File: src/rtl/sfu_share_arb_if.sv
// Request, unit and result bundle between the two SFU requesters, the arbiter
// and the shared softplus_or_exp16 pipeline.
// slave modport: arbiter side. master modport: requesters plus unit side.
interface sfu_share_arb_if #(
  parameter int DW   = 16,
  parameter int TAGW = 4
);
  // softplus requester
  logic            s_valid_i;
  logic            s_ready_o;
  logic [DW-1:0]   s_x_i;
  logic [TAGW-1:0] s_tag_i;
  // exp requester
  logic            e_valid_i;
  logic            e_ready_o;
  logic [DW-1:0]   e_x_i;
  logic [TAGW-1:0] e_tag_i;
  // shared unit
  logic            u_valid_o;
  logic            u_mode_softplus_o;
  logic [DW-1:0]   u_x_o;
  logic [DW-1:0]   u_y_s_i;
  logic            u_valid_s_i;
  logic [DW-1:0]   u_y_e_i;
  logic            u_valid_e_i;
  // results back to the requesters (no backpressure)
  logic            s_res_valid_o;
  logic [DW-1:0]   s_res_o;
  logic [TAGW-1:0] s_res_tag_o;
  logic            e_res_valid_o;
  logic [DW-1:0]   e_res_o;
  logic [TAGW-1:0] e_res_tag_o;

  modport slave (
    input  s_valid_i, s_x_i, s_tag_i, e_valid_i, e_x_i, e_tag_i,
    input  u_y_s_i, u_valid_s_i, u_y_e_i, u_valid_e_i,
    output s_ready_o, e_ready_o, u_valid_o, u_mode_softplus_o, u_x_o,
    output s_res_valid_o, s_res_o, s_res_tag_o,
    output e_res_valid_o, e_res_o, e_res_tag_o
  );

  modport master (
    output s_valid_i, s_x_i, s_tag_i, e_valid_i, e_x_i, e_tag_i,
    output u_y_s_i, u_valid_s_i, u_y_e_i, u_valid_e_i,
    input  s_ready_o, e_ready_o, u_valid_o, u_mode_softplus_o, u_x_o,
    input  s_res_valid_o, s_res_o, s_res_tag_o,
    input  e_res_valid_o, e_res_o, e_res_tag_o
  );
endinterface

File: src/rtl/sfu_share_arb.sv
// Purpose: time-shares one softplus_or_exp16 pipe between softplus and exp requesters.
// Latency: accept -> unit issue 1 cycle; accept -> result 1+PIPE_LAT cycles.
// Backpressure: bounded-burst round-robin readies, dropped while drain_i; results have none.
// Ports: clk/rstn (sync, active-low); io = requests, unit drive/return, results;
//   drain_i blocks accepts, drained_o = nothing in flight, err_o = sticky valid mismatch.
module sfu_share_arb #(
  parameter int DW        = 16,
  parameter int PIPE_LAT  = 33,
  parameter int TAGW      = 4,
  parameter int MAX_BURST = 4
) (
  input  logic             clk,
  input  logic             rstn,
  sfu_share_arb_if.slave   io,
  input  logic             drain_i,
  output logic             drained_o,
  output logic             err_o
);

  localparam int CW = $clog2(MAX_BURST + 1);
  localparam int OW = $clog2(PIPE_LAT + 3);
  localparam logic [CW-1:0] CNT_MAX = CW'(MAX_BURST);

  typedef enum logic [1:0] {IDLE, OWN_S, OWN_E} state_t;

  typedef struct packed {
    logic            v;
    logic            own_s;
    logic [TAGW-1:0] tag;
  } tag_ent_t;

  state_t        state;
  logic [CW-1:0] cnt;
  logic          last_s;   // 1: last grant went to softplus

  logic grant_s, grant_e;
  logic acc_s, acc_e, acc;

  // Grant: the owner keeps the slot until its burst is used up, but only if
  // the other side is actually waiting; otherwise it may continue indefinitely.
  always_comb begin
    grant_s = 1'b0;
    grant_e = 1'b0;
    case (state)
      OWN_S: begin
        if (io.s_valid_i && (cnt < CNT_MAX || !io.e_valid_i)) grant_s = 1'b1;
        else if (io.e_valid_i)                                 grant_e = 1'b1;
      end
      OWN_E: begin
        if (io.e_valid_i && (cnt < CNT_MAX || !io.s_valid_i)) grant_e = 1'b1;
        else if (io.s_valid_i)                                 grant_s = 1'b1;
      end
      default: begin
        if (io.s_valid_i && io.e_valid_i) begin
          grant_s = ~last_s;
          grant_e = last_s;
        end else begin
          grant_s = io.s_valid_i;
          grant_e = io.e_valid_i;
        end
      end
    endcase
  end

  assign io.s_ready_o = grant_s & ~drain_i & rstn;
  assign io.e_ready_o = grant_e & ~drain_i & rstn;
  assign acc_s = io.s_valid_i & io.s_ready_o;
  assign acc_e = io.e_valid_i & io.e_ready_o;
  assign acc   = acc_s | acc_e;

  // Arbitration state moves only on an accept, apart from falling back to
  // IDLE when nobody is requesting (and not draining).
  always_ff @(posedge clk) begin
    if (!rstn) begin
      state  <= IDLE;
      cnt    <= '0;
      last_s <= 1'b0;
    end else if (acc_s) begin
      last_s <= 1'b1;
      if (state == OWN_S) begin
        if (cnt != CNT_MAX) cnt <= cnt + CW'(1);
      end else begin
        state <= OWN_S;
        cnt   <= CW'(1);
      end
    end else if (acc_e) begin
      last_s <= 1'b0;
      if (state == OWN_E) begin
        if (cnt != CNT_MAX) cnt <= cnt + CW'(1);
      end else begin
        state <= OWN_E;
        cnt   <= CW'(1);
      end
    end else if (!drain_i && state != IDLE && !io.s_valid_i && !io.e_valid_i) begin
      state <= IDLE;
    end
  end

  // Unit drive: operand and mode hold between issues.
  always_ff @(posedge clk) begin
    if (!rstn) begin
      io.u_valid_o         <= 1'b0;
      io.u_x_o             <= '0;
      io.u_mode_softplus_o <= 1'b1;
    end else begin
      io.u_valid_o <= acc;
      if (acc) begin
        io.u_x_o             <= acc_s ? io.s_x_i : io.e_x_i;
        io.u_mode_softplus_o <= acc_s;
      end
    end
  end

  // Tag pipe: entry loaded at the accept edge reaches index PIPE_LAT in the
  // same cycle the unit presents the matching result.
  tag_ent_t pipe [PIPE_LAT+1];
  tag_ent_t head;

  always_ff @(posedge clk) begin
    if (!rstn) begin
      for (int i = 0; i <= PIPE_LAT; i++) pipe[i] <= '0;
    end else begin
      pipe[0] <= '{v: acc, own_s: acc_s, tag: (acc_s ? io.s_tag_i : io.e_tag_i)};
      for (int i = 1; i <= PIPE_LAT; i++) pipe[i] <= pipe[i-1];
    end
  end

  assign head = pipe[PIPE_LAT];

  // Any disagreement between the expected and the observed unit valids is a
  // protocol error; the head is then not forwarded to either requester.
  logic mismatch;
  always_comb begin
    if (!head.v)         mismatch = io.u_valid_s_i | io.u_valid_e_i;
    else if (head.own_s) mismatch = ~io.u_valid_s_i | io.u_valid_e_i;
    else                 mismatch = ~io.u_valid_e_i | io.u_valid_s_i;
  end

  assign io.s_res_valid_o = head.v &  head.own_s & ~mismatch;
  assign io.e_res_valid_o = head.v & ~head.own_s & ~mismatch;
  assign io.s_res_o       = io.s_res_valid_o ? io.u_y_s_i : '0;
  assign io.e_res_o       = io.e_res_valid_o ? io.u_y_e_i : '0;
  assign io.s_res_tag_o   = io.s_res_valid_o ? head.tag   : '0;
  assign io.e_res_tag_o   = io.e_res_valid_o ? head.tag   : '0;

  always_ff @(posedge clk) begin
    if (!rstn)         err_o <= 1'b0;
    else if (mismatch) err_o <= 1'b1;
  end

  // In-flight count: retirement is tracked from the tag pipe, so a dropped
  // unit valid still retires its slot.
  logic [OW-1:0] out_cnt;
  always_ff @(posedge clk) begin
    if (!rstn)                 out_cnt <= '0;
    else if (acc && !head.v)   out_cnt <= out_cnt + OW'(1);
    else if (!acc && head.v)   out_cnt <= out_cnt - OW'(1);
  end

  assign drained_o = (out_cnt == '0);

endmodule

File: src/flat_wrapper.sv
// flat-port wrapper written by rule: the top's interface ports become plain ports
module sfu_share_arb_flat 
#(
  parameter int DW        = 16,
  parameter int PIPE_LAT  = 33,
  parameter int TAGW      = 4,
  parameter int MAX_BURST = 4
)
  (clk, rstn, drain_i, drained_o, err_o, io_s_valid_i, io_s_x_i, io_s_tag_i, io_e_valid_i, io_e_x_i, io_e_tag_i, io_u_y_s_i, io_u_valid_s_i, io_u_y_e_i, io_u_valid_e_i, io_s_ready_o, io_e_ready_o, io_u_valid_o, io_u_mode_softplus_o, io_u_x_o, io_s_res_valid_o, io_s_res_o, io_s_res_tag_o, io_e_res_valid_o, io_e_res_o, io_e_res_tag_o);
  sfu_share_arb_if #(.DW(DW), .TAGW(TAGW)) io_i ();
  input  logic clk;
  input  logic rstn;
  input  logic drain_i;
  output logic drained_o;
  output logic err_o;
  input wire logic [$bits(io_i.s_valid_i)-1:0] io_s_valid_i;
  input wire logic [$bits(io_i.s_x_i)-1:0] io_s_x_i;
  input wire logic [$bits(io_i.s_tag_i)-1:0] io_s_tag_i;
  input wire logic [$bits(io_i.e_valid_i)-1:0] io_e_valid_i;
  input wire logic [$bits(io_i.e_x_i)-1:0] io_e_x_i;
  input wire logic [$bits(io_i.e_tag_i)-1:0] io_e_tag_i;
  input wire logic [$bits(io_i.u_y_s_i)-1:0] io_u_y_s_i;
  input wire logic [$bits(io_i.u_valid_s_i)-1:0] io_u_valid_s_i;
  input wire logic [$bits(io_i.u_y_e_i)-1:0] io_u_y_e_i;
  input wire logic [$bits(io_i.u_valid_e_i)-1:0] io_u_valid_e_i;
  output wire logic [$bits(io_i.s_ready_o)-1:0] io_s_ready_o;
  output wire logic [$bits(io_i.e_ready_o)-1:0] io_e_ready_o;
  output wire logic [$bits(io_i.u_valid_o)-1:0] io_u_valid_o;
  output wire logic [$bits(io_i.u_mode_softplus_o)-1:0] io_u_mode_softplus_o;
  output wire logic [$bits(io_i.u_x_o)-1:0] io_u_x_o;
  output wire logic [$bits(io_i.s_res_valid_o)-1:0] io_s_res_valid_o;
  output wire logic [$bits(io_i.s_res_o)-1:0] io_s_res_o;
  output wire logic [$bits(io_i.s_res_tag_o)-1:0] io_s_res_tag_o;
  output wire logic [$bits(io_i.e_res_valid_o)-1:0] io_e_res_valid_o;
  output wire logic [$bits(io_i.e_res_o)-1:0] io_e_res_o;
  output wire logic [$bits(io_i.e_res_tag_o)-1:0] io_e_res_tag_o;
  assign io_i.s_valid_i = io_s_valid_i;
  assign io_i.s_x_i = io_s_x_i;
  assign io_i.s_tag_i = io_s_tag_i;
  assign io_i.e_valid_i = io_e_valid_i;
  assign io_i.e_x_i = io_e_x_i;
  assign io_i.e_tag_i = io_e_tag_i;
  assign io_i.u_y_s_i = io_u_y_s_i;
  assign io_i.u_valid_s_i = io_u_valid_s_i;
  assign io_i.u_y_e_i = io_u_y_e_i;
  assign io_i.u_valid_e_i = io_u_valid_e_i;
  assign io_s_ready_o = io_i.s_ready_o;
  assign io_e_ready_o = io_i.e_ready_o;
  assign io_u_valid_o = io_i.u_valid_o;
  assign io_u_mode_softplus_o = io_i.u_mode_softplus_o;
  assign io_u_x_o = io_i.u_x_o;
  assign io_s_res_valid_o = io_i.s_res_valid_o;
  assign io_s_res_o = io_i.s_res_o;
  assign io_s_res_tag_o = io_i.s_res_tag_o;
  assign io_e_res_valid_o = io_i.e_res_valid_o;
  assign io_e_res_o = io_i.e_res_o;
  assign io_e_res_tag_o = io_i.e_res_tag_o;
  sfu_share_arb #(.DW(DW), .PIPE_LAT(PIPE_LAT), .TAGW(TAGW), .MAX_BURST(MAX_BURST)) u_core (.clk(clk), .rstn(rstn), .io(io_i), .drain_i(drain_i), .drained_o(drained_o), .err_o(err_o));
endmodule
File: config.mk
export PLATFORM = ihp-sg13g2
export DESIGN_NAME = sfu_share_arb_flat
export DESIGN_NICKNAME = d
export VERILOG_FILES = /design/src/rtl/sfu_share_arb_if.sv /design/src/rtl/sfu_share_arb.sv /design/src/flat_wrapper.sv
export SDC_FILE = /design/constraint.sdc
export NUM_CORES = 1
export LEC_CHECK = 0
export ABC_CLOCK_PERIOD_IN_PS = 1400
export BUFFER_PORTS_ARGS = -buffer_cell sg13g2_buf_4
export CAP_MARGIN = 0
export CORE_ASPECT_RATIO = 1.25
export CORE_MARGIN = 20
export CORE_UTILIZATION = 55
export CTS_BUF_LIST = sg13g2_buf_16
export DETAILED_ROUTE_END_ITERATION = 12
export GPL_ROUTABILITY_DRIVEN = 0
export PLACE_DENSITY = 0.79
export SKIP_CTS_REPAIR_TIMING = 1
export SLEW_MARGIN = 25
export SYNTH_ARGS = -nofsm -noshare
export SYNTH_HDL_FRONTEND = slang
export SYNTH_SLANG_ARGS = --single-unit
File: constraint.sdc
create_clock -name clk -period 1.4 [get_ports clk]
set_clock_uncertainty 0.1 [all_clocks]
set_input_delay 0.21 -clock clk [delete_from_list [all_inputs] [get_ports clk]]
set_output_delay 0.21 -clock clk [all_outputs]
set_load 0.01 [all_outputs]
# Word-level counts from Yosys, hierarchy flattened
# Memory sizes are Yosys's and may differ from the RTL's.
# Cells that the tools add are included.
# op_classes
n_lt_le_gt_ge,1
n_bitwise,54
reduce_logical,21
n_mux,68
eq_ne,5
addsub,3
# op_table
operator,count
$mux W6,36
$mux W16,3
$or A1 B1 Y1,38
$mux W3,5
$mux W1,14
$mux W4,3
$and A1 B1 Y1,10
$mux W2,5
$logic_and A1 B1 Y1,8
$add A6 B1 Y6 const B,1
$logic_not A6 Y1,1
$not A1 Y1,6
$reduce_bool A2 Y1,3
$sub A6 B1 Y6 const B,1
$logic_not A1 Y1,5
$pmux W1 S2,2
$add A3 B1 Y3 const B,1
$lt A3 B3 Y1 const B,1
$ne A3 B2 Y1 const B,1
$ne A3 B3 Y1 const B,1
$reduce_and A3 Y1,1
$reduce_bool A3 Y1,1
$eq A2 B1 Y1 const B,1
$eq A2 B2 Y1 const B,1
2 further kinds,3
# word_totals
mem_count,1
output_inout_bits,64
reg_bits,31
in_bits,79
word_cells,161
ram_bits,204
# memory_table
name,words,width,rd,rd_ports_with_merged_regs,wr,line_no,rtl
u_core.pipe,34,6,34,0,34,sfu_share_arb.sv:116,tag_ent_t pipe [PIPE_LAT+1];

# Depth between registers and ports, before layout
# Gate-level depths: netlist of run 1.
# logic_depth
word_depth,13
depth_mapped,8
ltp_nobuf,6

# Worst setup path after synthesis of run 1
# Ideal clock, no wire load.
# synth_timing
kind,register to register
from,register u_core.state[0]
to,memory u_core.pipe[0][0] in the netlist's numbering
path_buffers,3
required_time_ps,1178
period_less_slack_ps,1256
slack_ps,144
path_stages_with_launch,9
t_arrival_ps,1035
setup_time_ps,122
path_cell_list,dfrbpq_1 buf_8 nand2_2 a21o_1 a221oi_1 buf_4 nand2b_2 buf_8 mux2_1
# synth_rtl
item,line_no,rtl
start: declaration,sfu_share_arb.sv:32,state_t state;
start signal: assignment,sfu_share_arb.sv:75,state <= IDLE;
start signal: assignment,sfu_share_arb.sv:83,state <= OWN_S;
start signal: assignment,sfu_share_arb.sv:91,state <= OWN_E;
end: declaration,sfu_share_arb.sv:116,

# Worst setup path after layout of run 1
# layout_timing
from,register u_core.last_s
to,output io_s_ready_o
# layout_between
elab_chain_len,5
# layout_lines
item,line_no,rtl
start: declaration,sfu_share_arb.sv:34,logic last_s;
start signal: assignment,sfu_share_arb.sv:77,last_s <= 1'b0;
start signal: assignment,sfu_share_arb.sv:79,last_s <= 1'b1;
start signal: assignment,sfu_share_arb.sv:87,last_s <= 1'b0;
$not A1 Y1,sfu_share_arb.sv:55,grant_s = ~last_s;
$mux W1,sfu_share_arb.sv:54,if (io.s_valid_i && io.e_valid_i) begin
$pmux W1 S2,sfu_share_arb.sv:44,case (state)
$and A1 B1 Y1 (2 in a row),sfu_share_arb.sv:65,assign io.s_ready_o = grant_s & ~drain_i & rstn;
end: declaration,flat_wrapper.sv:26,output wire logic [$bits(io_i.s_ready_o)-1:0] io_s_ready_o;
# No other way between the ends.

==> summary.md, run 1 <==
| Metric | Value |
|---|---|
| Non-Filler Instances | `1166` |
| Cts bufs inserted | `39` |
| Crit end category | `output pin` |
| R2r endpoint | `u_core.pipe[0][3]` |
| Synth Register Bits | `234` |
| Mapped Area | `15920 um^2` |
| RSZ-0062 raised after global routing | `yes` |
| DR WL Metal3 | `9684 um` |
| Slew HR | `90.47%` |
| Top FF cell, synth | `dfrbpq_1` |
| Die area | `44240 um^2` |
| Peak Freq | `697.6 MHz` |
| Worst hold path type | `primary input to register` |
| Starting Density | `56.66%` |
| Die Width | `192.2 um` |
| Worst r2r path cells | `9` |
| Die Y | `230.2 um` |
| Setup violators final | `2` |
| Drt wl/cell | `21.35 um` |
| Kind of critical path | `register to output pin` |
| Max-fanout violation count | `0` |
| PnR Total Power | `16.02 mW` |
| Max cap viols | `0` |
| Pre-antenna DRT Iters | `4` |
| Fin. Hold Viols | `0` |
| WL Metal4 | `94 um` |
| Outcome | `complete, but fails checks` |
| Crit Path Max Fanout | `7` |
| Setup crit start kind | `register` |
| Syn Inst Count | `712` |
| Clock sinks | `234` |
| # Taps | `0` |
| Core ar. | `28090 um^2` |
| Max Slew Vio Count | `0` |
| Port buffer count | `142` |
| Final ANT Viol Nets | `0` |
| DRT Metal2 WL | `15120 um` |
| Worst Path Required | `1.09 ns` |
| Hold depth | `3` |
| DRC violations left | `0` |
| I/O Pins | `143` |
| H-tree depth | `3` |
| Hold endpoint | `u_core.io.u_x_o[8]` |
| TritonCTS clock tree | `done` |
| Worst reg2reg setup slack | `-0.02 ns` |
| Syn avg cell area | `22.36 um^2` |
| Via Count | `5396` |
| Nets | `1244` |
| Failing checks | `negative setup slack` |
| Pre-CTS setup slack | `0.02358 ns` |
| Placed cells | `1105` |
| DRT Wirelength | `24900 um` |
| P_leak | `574.2 nW` |
| Synth area leaders | `dfrbpq_1, and2_1, nor3_1` |
| First-pass GRT wire length | `39190 um` |
| Clock Path Buffers | `3` |
| Sequential-to-total area share from yosys stat | `72.02%` |
| Clock slew at reported path FFs | `0.02 ns` |
| Rows | `49` |
| Share of cells above drive strength 1 | `18.70%` |
| Global-route usage over all layers | `7.674%` |
| Worst slew pin tran | `0.2390 ns` |
| Arr. time, crit path | `1.12 ns` |
| CTS Root Cell | `buf_16` |
| Initial antenna violation count | `0` |
| Largest net degree at the start of global routing | `9` |
| Commonest non-fill, non-tap cell in the layout | `and2_1` |
| Vias in the first global route | `5811` |
| VDD IR max | `6.814 mV` |
| GRT overflow | `0` |
| Area grow syn2layout | `38.32%` |
| Post-synth top area share | `72.02%` |
| Count of cell types in the netlist | `36` |
| Hold path startpoint | `rstn` |
| DR iter-0 viols | `248` |
| Worst setup margin | `-0.03345 ns` |
| Most frequent cells in the layout | `and2_1, tiehi, dfrbpq_1, buf_4, buf_1` |
| Power Dens Cells | `727.5 nW/um^2` |
| Placed wire-length estimate | `17560 um` |
| Worst r2r src | `u_core.last_s` |
| Period utilization | `102.4%` |
| Antenna Cells | `0` |
| Largest area contributor in the netlist | `dfrbpq_1` |
| Tmin final | `1.433 ns` |
| YS warnings | `2` |
| Worst skew pair latency | `0.25 ns` |
| Average vias per placed instance | `4.628` |
flip-flops by register name (all words and copies together) (netlist names):
| register | count |
|---|---|
| u_core.io.u_x_o | 16 |
| u_core.io.u_mode_softplus_o | 1 |
| u_core.pipe | 204 |
| u_core.state | 2 |
| u_core.err_o | 1 |
| u_core.out_cnt | 6 |
| u_core.last_s | 1 |
| u_core.cnt | 3 |
report_power, final:
| part | switching, mW | internal, mW |
|---|---|---|
| Sequential | 0.0300 | 9.16 |
| Clock | 1.94 | 4.36 |
| Combinational | 0.281 | 0.252 |
critical path, cell delays in order (launching register included):
cell and delay (ns):
dfrbpq_2 0.21, nand2_2 0.05, a21o_1 0.13, a221oi_1 0.18, nand2b_2 0.18, inv_2 0.04, buf_4 0.08
kinds of logic after synthesis:
kind of cell           count (synthesis)  share of synthesized area [%]
other                                  1                        0.04559
AO/OA/AOI/OAI                         42                          2.598
multiplexers                           6                         0.6839
XOR/XNOR                               8                         0.7295
flip-flops                           234                          72.02
AND/OR/NAND/NOR                      362                          20.60
buffers and inverters                 59                          3.328
worst max path at each step:
| stage | from | end | depth (start not counted) | slack (ns) |
|---|---|---|---|---|
| global route | u_core.state[0] | io_s_ready_o | 6 | -0.12 |
| finish | u_core.last_s | io_s_ready_o | 6 | -0.03 |
| floorplan | u_core.state[0] | u_core.pipe[0][0] | 8 | 0.14 |
| detailed placement | u_core.state[0] | u_core.io.u_x_o[6] | 7 | 0.02 |
| CTS | u_core.state[0] | io_s_ready_o | 6 | -0.18 |
| global placement | u_core.state[0] | u_core.io.u_x_o[9] | 7 | 0.09 |
stage by stage:
step	area (um^2)	setup TNS [ns]	util [%]	hold WS, ns
after global placement	19790	0	70.45	0.1494
final	22020	-0.05657	78.37	0.04404
after floorplan	17610	0	-	0.1490
after CTS	21700	-4.508	77.23	0.02560
after global routing	22020	-1.162	78.37	0.03041
after detailed placement	19790	0	70.45	0.1505
cell type report:
cell class,instances,area [um^2]
fill,1013,6076
tie,234,1698
timing repair buffer,227,2950
multi-input combinational,418,3925
sequential,234,11470
inverter,11,70.76
clock buffer,42,1905
cells in the mapped netlist (6+ instances only):
library cell	count
o21ai_1	24
nor3_1	35
a21oi_1	9
xor2_1	6
buf_2	7
and2_1	260
nand2_1	6
nor2_1	32
mux2_1	6
buf_1	32
inv_1	9
dfrbpq_1	234
metal layers:
metal | vias to the layer above | track usage (%) | part of all wire (%)
Metal4 | 0 | 0 | 0.38
Metal2 | 2241 | 21.27 | 61
Metal3 | 27 | 10.68 | 39
Metal1 | 3128 | - | -
Metal5 | - | 0 | 0
(Power assumes the default switching activity.)
==> run 2: changes to the inputs <==
--- a/config.mk
+++ b/config.mk
@@ -14,7 +14,7 @@
 export CTS_BUF_LIST = sg13g2_buf_16
 export DETAILED_ROUTE_END_ITERATION = 12
 export GPL_ROUTABILITY_DRIVEN = 0
-export PLACE_DENSITY = 0.79
+export PLACE_DENSITY_LB_ADDON = 0.3
 export SKIP_CTS_REPAIR_TIMING = 1
 export SLEW_MARGIN = 25
 export SYNTH_ARGS = -nofsm -noshare
==> summary.md, run 2 (same netlist as run 1, synthesis figures left out) <==
| Metric | Value |
|---|---|
| Die area | `44240 um^2 (unchanged)` |
| Worst skew pair latency | `0.25 ns (about the same)` |
| Failing checks | `negative setup slack` |
| Setup TNS | `-0.5985 ns (-0.5419 ns)` |
| Clock sinks | `234 (unchanged)` |
| Cts bufs inserted | `39 (unchanged)` |
| Die Width | `192.2 um (unchanged)` |
| Biggest regs | `u_core.pipe (204), u_core.io.u_x_o (16), u_core.out_cnt (6)` |
| Kind of critical path | `register to output pin` |
| Final Util | `77.67% (-0.70 points)` |
| Max Slew Vio Count | `0 (unchanged)` |
| Commonest non-fill, non-tap cell in the layout | `and2_1` |
| P_leak | `576.6 nW (+0.42%)` |
| DR iter-0 viols | `255 (+2.8%)` |
| Largest net degree at the start of global routing | `9 (unchanged)` |
| Reg with most FFs | `u_core.pipe` |
| I/O Pins | `143 (unchanged)` |
| Drt wl/cell | `21.25 um (-0.49%)` |
| Tmin final | `1.445 ns (+0.01119 ns)` |
| Global-route usage over all layers | `7.514% (-0.16 points)` |
| DRT Wirelength | `24590 um (-1.3%)` |
| Cell Int Power | `13.76 mW (about the same)` |
| Clock Path Buffers | `3 (unchanged)` |
| DRT Metal2 WL | `13660 um (-9.7%)` |
| Core ar. | `28090 um^2 (unchanged)` |
| Vias in the first global route | `5702 (-1.9%)` |
| RSZ-0062 raised after global routing | `yes` |
| H-tree depth | `3 (unchanged)` |
| GRT overflow | `0 (unchanged)` |
| Port buffer count | `142 (unchanged)` |
| Placed wire-length estimate | `18250 um (+3.9%)` |
| Initial antenna violation count | `0 (unchanged)` |
| First-pass GRT wire length | `38650 um (-1.4%)` |
| Power Dens Cells | `733.5 nW/um^2 (+0.83%)` |
| Die Y | `230.2 um (unchanged)` |
| Arr. time, crit path | `1.13 ns (about the same)` |
| VDD IR max | `32.96 mV (+380%)` |
| Max-fanout violation count | `0 (unchanged)` |
| Clock Power Share | `39.4% (about the same)` |
| DR WL Metal3 | `10610 um (+9.6%)` |
| Max cap viols | `0 (unchanged)` |
| Hold path startpoint | `drain_i` |
| Share of cells above drive strength 1 | `18.41% (-0.29 points)` |
| Switch share | `14.04% (about the same)` |
| Setup violators final | `32 (+30)` |
| P_sw | `2.247 mW (about the same)` |
| Slew HR | `89.79% (-0.68 points)` |
| Crit Path Max Fanout | `7 (unchanged)` |
| Worst setup margin | `-0.04463 ns (-0.01119 ns)` |
| Worst hold path type | `primary input to register` |
| Placed cells | `1105 (unchanged)` |
| Worst hold margin | `0.04456 ns (+0.0005166 ns)` |
| Clock slew at reported path FFs | `0.02 ns (about the same)` |
| Peak Freq | `692.2 MHz (-0.77%)` |
| Period utilization | `103.2% (+0.80 points)` |
| Non-Filler Instances | `1157 (-0.77%)` |
| Rows | `49 (unchanged)` |
| Largest register FFs | `204 (unchanged)` |
| Crit. Startpoint | `u_core.pipe[0][203]` |
| Most frequent cells in the layout | `and2_1, tiehi, dfrbpq_1, buf_4, buf_1` |
| Pre-antenna DRT Iters | `4 (unchanged)` |
| # Taps | `0 (unchanged)` |
| Outcome | `complete, but fails checks` |
| Setup crit start kind | `register` |
| Average vias per placed instance | `4.712 (+1.8%)` |
| TritonCTS clock tree | `done` |
| Antenna Cells | `0 (unchanged)` |
| DRC violations left | `0 (unchanged)` |
| Starting Density | `56.66% (unchanged)` |
| Power share of the combinational group | `3.2% (about the same)` |
| Area grow syn2layout | `37.09%` |
| Worst Path Required | `1.09 ns (about the same)` |
| Worst slew pin tran | `0.2561 ns (+0.01709 ns)` |
| PnR Total Power | `16.01 mW (about the same)` |
| CTS Root Cell | `buf_16` |
| WL Metal4 | `309 um (+230%)` |
| Nets | `1235 (-0.72%)` |
| Worst r2r src | `u_core.last_s` |
| Fin. Hold Viols | `0 (unchanged)` |
| Sequential Power Share | `57.4% (about the same)` |
| Final ANT Viol Nets | `0 (unchanged)` |
| Crit end category | `output pin` |
| Via Count | `5452 (+1.0%)` |
## run 2: worst paths after layout
check | endpoint | slack, ns | cells past startpoint
worst max-delay path | io_s_res_tag_o[2] | -0.04 | 5
worst max register to register | u_core.io.u_x_o[5] | 0.07 | 7
worst min register to register | u_core.pipe[0][130] | 0.16 | 1
worst min-delay path | u_core.state[1] | 0.04 | 3
## run 2: layout make-up
cell class	count	area, um^2
tie	234	1698
inverter	11	74.39
clock buffer	42	1905
timing repair buffer	218	2754
multi-input combinational	418	3921
fill	1052	6272
sequential	234	11470
## run 2: metrics by stage
stage | instance area [um^2] | setup WS (ns)
after detailed placement | 19710 | 0.008126
after CTS | 21620 | -0.1488
final | 21820 | -0.04463
after global routing | 21820 | -0.1261
after global placement | 19710 | 0.1045
after floorplan | 17610 | 0.1436
## run 2: power groups by stage
stage	Sequential, mW	Combinational, mW	Clock, mW
after floorplan	9.25	0.281	0
after global placement	9.25	0.486	0
after detailed placement	9.26	0.494	0
after CTS	9.19	0.497	6.37
after global routing	9.19	0.577	6.63
final	9.19	0.517	6.30
## run 2: metal layers
metal   track usage (%)  up-vias  share of wire [%]
Metal3            11.18       70                 43
Metal4                0        0                1.3
Metal2            19.88     2270                 56
Metal5                0        -                  0
Metal1                -     3112                  -
## run 2: worst max-delay path, stage by stage (launching register included)
cell,delay (ns)
dfrbpq_2,0.20
buf_4,0.12
and4_2,0.26
buf_8,0.11
and2_1,0.10
buf_4,0.10
==> run 3: changes to the inputs <==
--- a/config.mk
+++ b/config.mk
@@ -5,12 +5,13 @@
 export SDC_FILE = /design/constraint.sdc
 export NUM_CORES = 1
 export LEC_CHECK = 0
-export ABC_CLOCK_PERIOD_IN_PS = 1400
+export ABC_AREA = 1
+export ABC_CLOCK_PERIOD_IN_PS = 1800
 export BUFFER_PORTS_ARGS = -buffer_cell sg13g2_buf_4
 export CAP_MARGIN = 0
 export CORE_ASPECT_RATIO = 1.25
 export CORE_MARGIN = 20
-export CORE_UTILIZATION = 55
+export CORE_UTILIZATION = 60
 export CTS_BUF_LIST = sg13g2_buf_16
 export DETAILED_ROUTE_END_ITERATION = 12
 export GPL_ROUTABILITY_DRIVEN = 0
==> constraint.sdc (replaced) <==
create_clock -name clk -period 1.8 [get_ports clk]
set_clock_uncertainty 0.1 [all_clocks]
set_input_delay 0.27 -clock clk [delete_from_list [all_inputs] [get_ports clk]]
set_output_delay 0.27 -clock clk [all_outputs]
set_load 0.01 [all_outputs]
==> summary.md, run 3 <==
| Metric | Value |
|---|---|
| Outcome | `finished, final reports clean` |
| Drt wl/cell | `21.74 um (+2.3%)` |
| Max Slew Vio Count | `0 (unchanged)` |
| Top FF cell, synth | `dfrbpq_1` |
| Sequential-to-total area share from yosys stat | `69.54% (-2.5 points)` |
| I/O Pins | `143 (unchanged)` |
| Die Y | `225.3 um (-2.1%)` |
| Clock Path Buffers | `3 (unchanged)` |
| Worst hold margin | `0.08770 ns (+0.04314 ns)` |
| Average vias per placed instance | `4.695 (-0.37%)` |
| Kind of critical path | `register to register` |
| Setup crit start kind | `register` |
| Worst setup margin | `0.08826 ns (+0.1329 ns)` |
| # Taps | `0 (unchanged)` |
| Syn avg cell area | `17.86 um^2 (-20%)` |
| Placed wire-length estimate | `20390 um (+12%)` |
| Rows | `48 (-2.0%)` |
| Synth Register Bits | `234 (unchanged)` |
| Biggest regs | `u_core.pipe (204), u_core.io.u_x_o (16), u_core.out_cnt (6)` |
| DR iter-0 viols | `277 (+8.6%)` |
| H-tree depth | `3 (unchanged)` |
| Die area | `42420 um^2 (-4.1%)` |
| Vias in the first global route | `6253 (+9.7%)` |
| DRC violations left | `0 (unchanged)` |
| Worst skew pair latency | `0.25 ns (about the same)` |
| CTS Root Cell | `buf_16` |
| GRT overflow | `0 (unchanged)` |
| Final ANT Viol Nets | `0 (unchanged)` |
| Synth area leaders | `dfrbpq_1, nand2_1, inv_1` |
| DR WL Metal3 | `9514 um (-10%)` |
| Crit-path max cell delay | `0.21 ns (-0.05 ns)` |
| TritonCTS clock tree | `done` |
| Placed cells | `1315 (+19%)` |
| Non-Filler Instances | `1362 (+18%)` |
| Period utilization | `95.10%` |
| YS warnings | `2 (unchanged)` |
| Die Width | `188.3 um (-2.0%)` |
| Peak Freq | `584.2 MHz` |
| Cts bufs inserted | `39 (unchanged)` |
| Nets | `1440 (+17%)` |
| Clock sinks | `234 (unchanged)` |
| Reg with most FFs | `u_core.pipe` |
| P_leak | `468.0 nW (-19%)` |
| Count of cell types in the netlist | `22 (-39%)` |
| Initial antenna violation count | `0 (unchanged)` |
| Port buffer count | `142 (unchanged)` |
| Most frequent cells in the layout | `nand2_1, tiehi, dfrbpq_1, inv_1, buf_4` |
| Clock slew at reported path FFs | `0.02 ns (about the same)` |
| FILL cells | `892 (-15%)` |
| Pre-antenna DRT Iters | `4 (unchanged)` |
| Largest area contributor in the netlist | `dfrbpq_1` |
| Syn Inst Count | `923 (+30%)` |
| Critical path's slowest cell | `dfrbpq_2` |
| Arr. time, crit path | `1.74 ns (+0.61 ns)` |
| Starting Density | `61.45% (+4.8 points)` |
| Post-synth top area share | `69.54% (-2.5 points)` |
| Largest net degree at the start of global routing | `9 (unchanged)` |
| Crit-path cells | `inv_4 -> nor2_2 -> nand3_1 -> nand2_1 -> nand2_2 -> nand2_2 -> nand3_1 -> a21oi_2 -> nand2_2 -> nand2_2 -> nand4_1 -> nand3_1 -> nand2_1 -> nor2_1` |
| Slew HR | `90.27% (+0.49 points)` |
| Core ar. | `26820 um^2 (-4.5%)` |
| Commonest cells in the netlist | `dfrbpq_1, nand2_1, inv_1` |
| Worst slew pin tran | `0.2439 ns (-0.01220 ns)` |
| Area grow syn2layout | `35.18%` |
| VDD IR max | `8.268 mV (-75%)` |
| Share of cells above drive strength 1 | `14.98% (-3.4 points)` |
| Final Util | `83.07% (+5.4 points)` |
| DRT Metal2 WL | `19080 um (+40%)` |
| Worst hold path type | `primary input to register` |
| CP dominant cell by count | `nand2_2` |
| Crit end category | `register` |
| Via Count | `6394 (+17%)` |
| Max-fanout violation count | `0 (unchanged)` |
| Tmin final | `1.712 ns` |
| DRT Wirelength | `29610 um (+20%)` |
| Pre-CTS setup slack | `0.1069 ns (+0.09878 ns)` |
| Setup TNS | `0 ns (+0.5985 ns)` |
| Antenna Cells | `0 (unchanged)` |
| Max cap viols | `0 (unchanged)` |
| WL Metal4 | `1011 um (+230%)` |
| Fin. Hold Viols | `0 (unchanged)` |
| Largest register FFs | `204 (unchanged)` |
| Sequential cell area | `11470 um^2 (about the same)` |
| Crit Path Max Fanout | `5 (-2)` |
| First-pass GRT wire length | `45600 um (+18%)` |
| Worst Path Required | `1.82 ns (+0.73 ns)` |
| Multi-input gate area | `3446 um^2 (-12%)` |
| Mapped Area | `16480 um^2 (+3.6%)` |
| Global-route usage over all layers | `9.353% (+1.8 points)` |
| Power Dens Cells | `569.0 nW/um^2 (-22%)` |
| Setup violators final | `0 (-100%)` |
## run 3: changes by cell type after synthesis, moves of 22 or more
cell / before / now
inv_1: 9 / 225
nand2b_1: 5 / 37
nand2_1: 6 / 234
nor3_1: 35 / 3
nor2b_1: 3 / 34
a21oi_1: 9 / 32
nand3_1: 4 / 26
and2_1: 260 / 0
## run 3: path summary, 6_finish.rpt
| kind | startpoint | endpoint | slack [ns] | cells past startpoint |
|---|---|---|---|---|
| min | io_e_tag_i[2] | u_core.pipe[0][2] | 0.09 | 3 |
| max | u_core.state[1] | u_core.out_cnt[4] | 0.09 | 14 |
| min reg2reg | u_core.pipe[0][180] | u_core.pipe[0][186] | 0.15 | 2 |
| max reg2reg | u_core.state[1] | u_core.out_cnt[4] | 0.09 | 14 |
## run 3: power by group
group / internal, mW / total, mW / switching, mW
combinational: 0.251 / 0.564 / 0.313
sequential: 7.16 / 7.20 / 0.0406
clock: 3.39 / 4.91 / 1.52
## run 3: area by class of cell
class / count / share of cell area [%]
clock buffer: 42 / 8.550
tie: 234 / 7.622
sequential: 234 / 51.46
multi-input combinational: 422 / 15.46
timing repair buffer: 202 / 11.22
inverter: 228 / 5.684
## run 3: per-stage QoR
step           total power, mW  instance area, um^2
2_1_floorplan            7.555                18170
3_3_place_gp             7.763                20330
3_5_place_dp             7.777                20330
4_1_cts                  12.70                22230
5_1_grt                  12.97                22280
6_report                 12.68                22280
## run 3: cells by family after synthesis
| family | Yosys count | synth area share [%] |
|---|---|---|
| flops | 234 | 69.54 |
| buf+inv | 266 | 9.543 |
| simple gates | 363 | 17.37 |
| other cells | 1 | 0.04403 |
| compound gates | 53 | 2.972 |
| xor+xnor | 6 | 0.5283 |
## run 3: metal layers
layer   global-route usage [%]  up-vias  part of all wire [%]
Metal3                   10.60      157                    32
Metal5                       0        -                     0
Metal1                       -     3501                     -
Metal4                  0.1371        0                   3.4
Metal2                   28.95     2736                    64
## run 3: worst max-delay path: cells and delay by family, from the launching register on
kind            cells  cell delay [ns]
simple gates       12             1.12
flops               1             0.21
compound gates      1             0.13
buf+inv             1             0.04
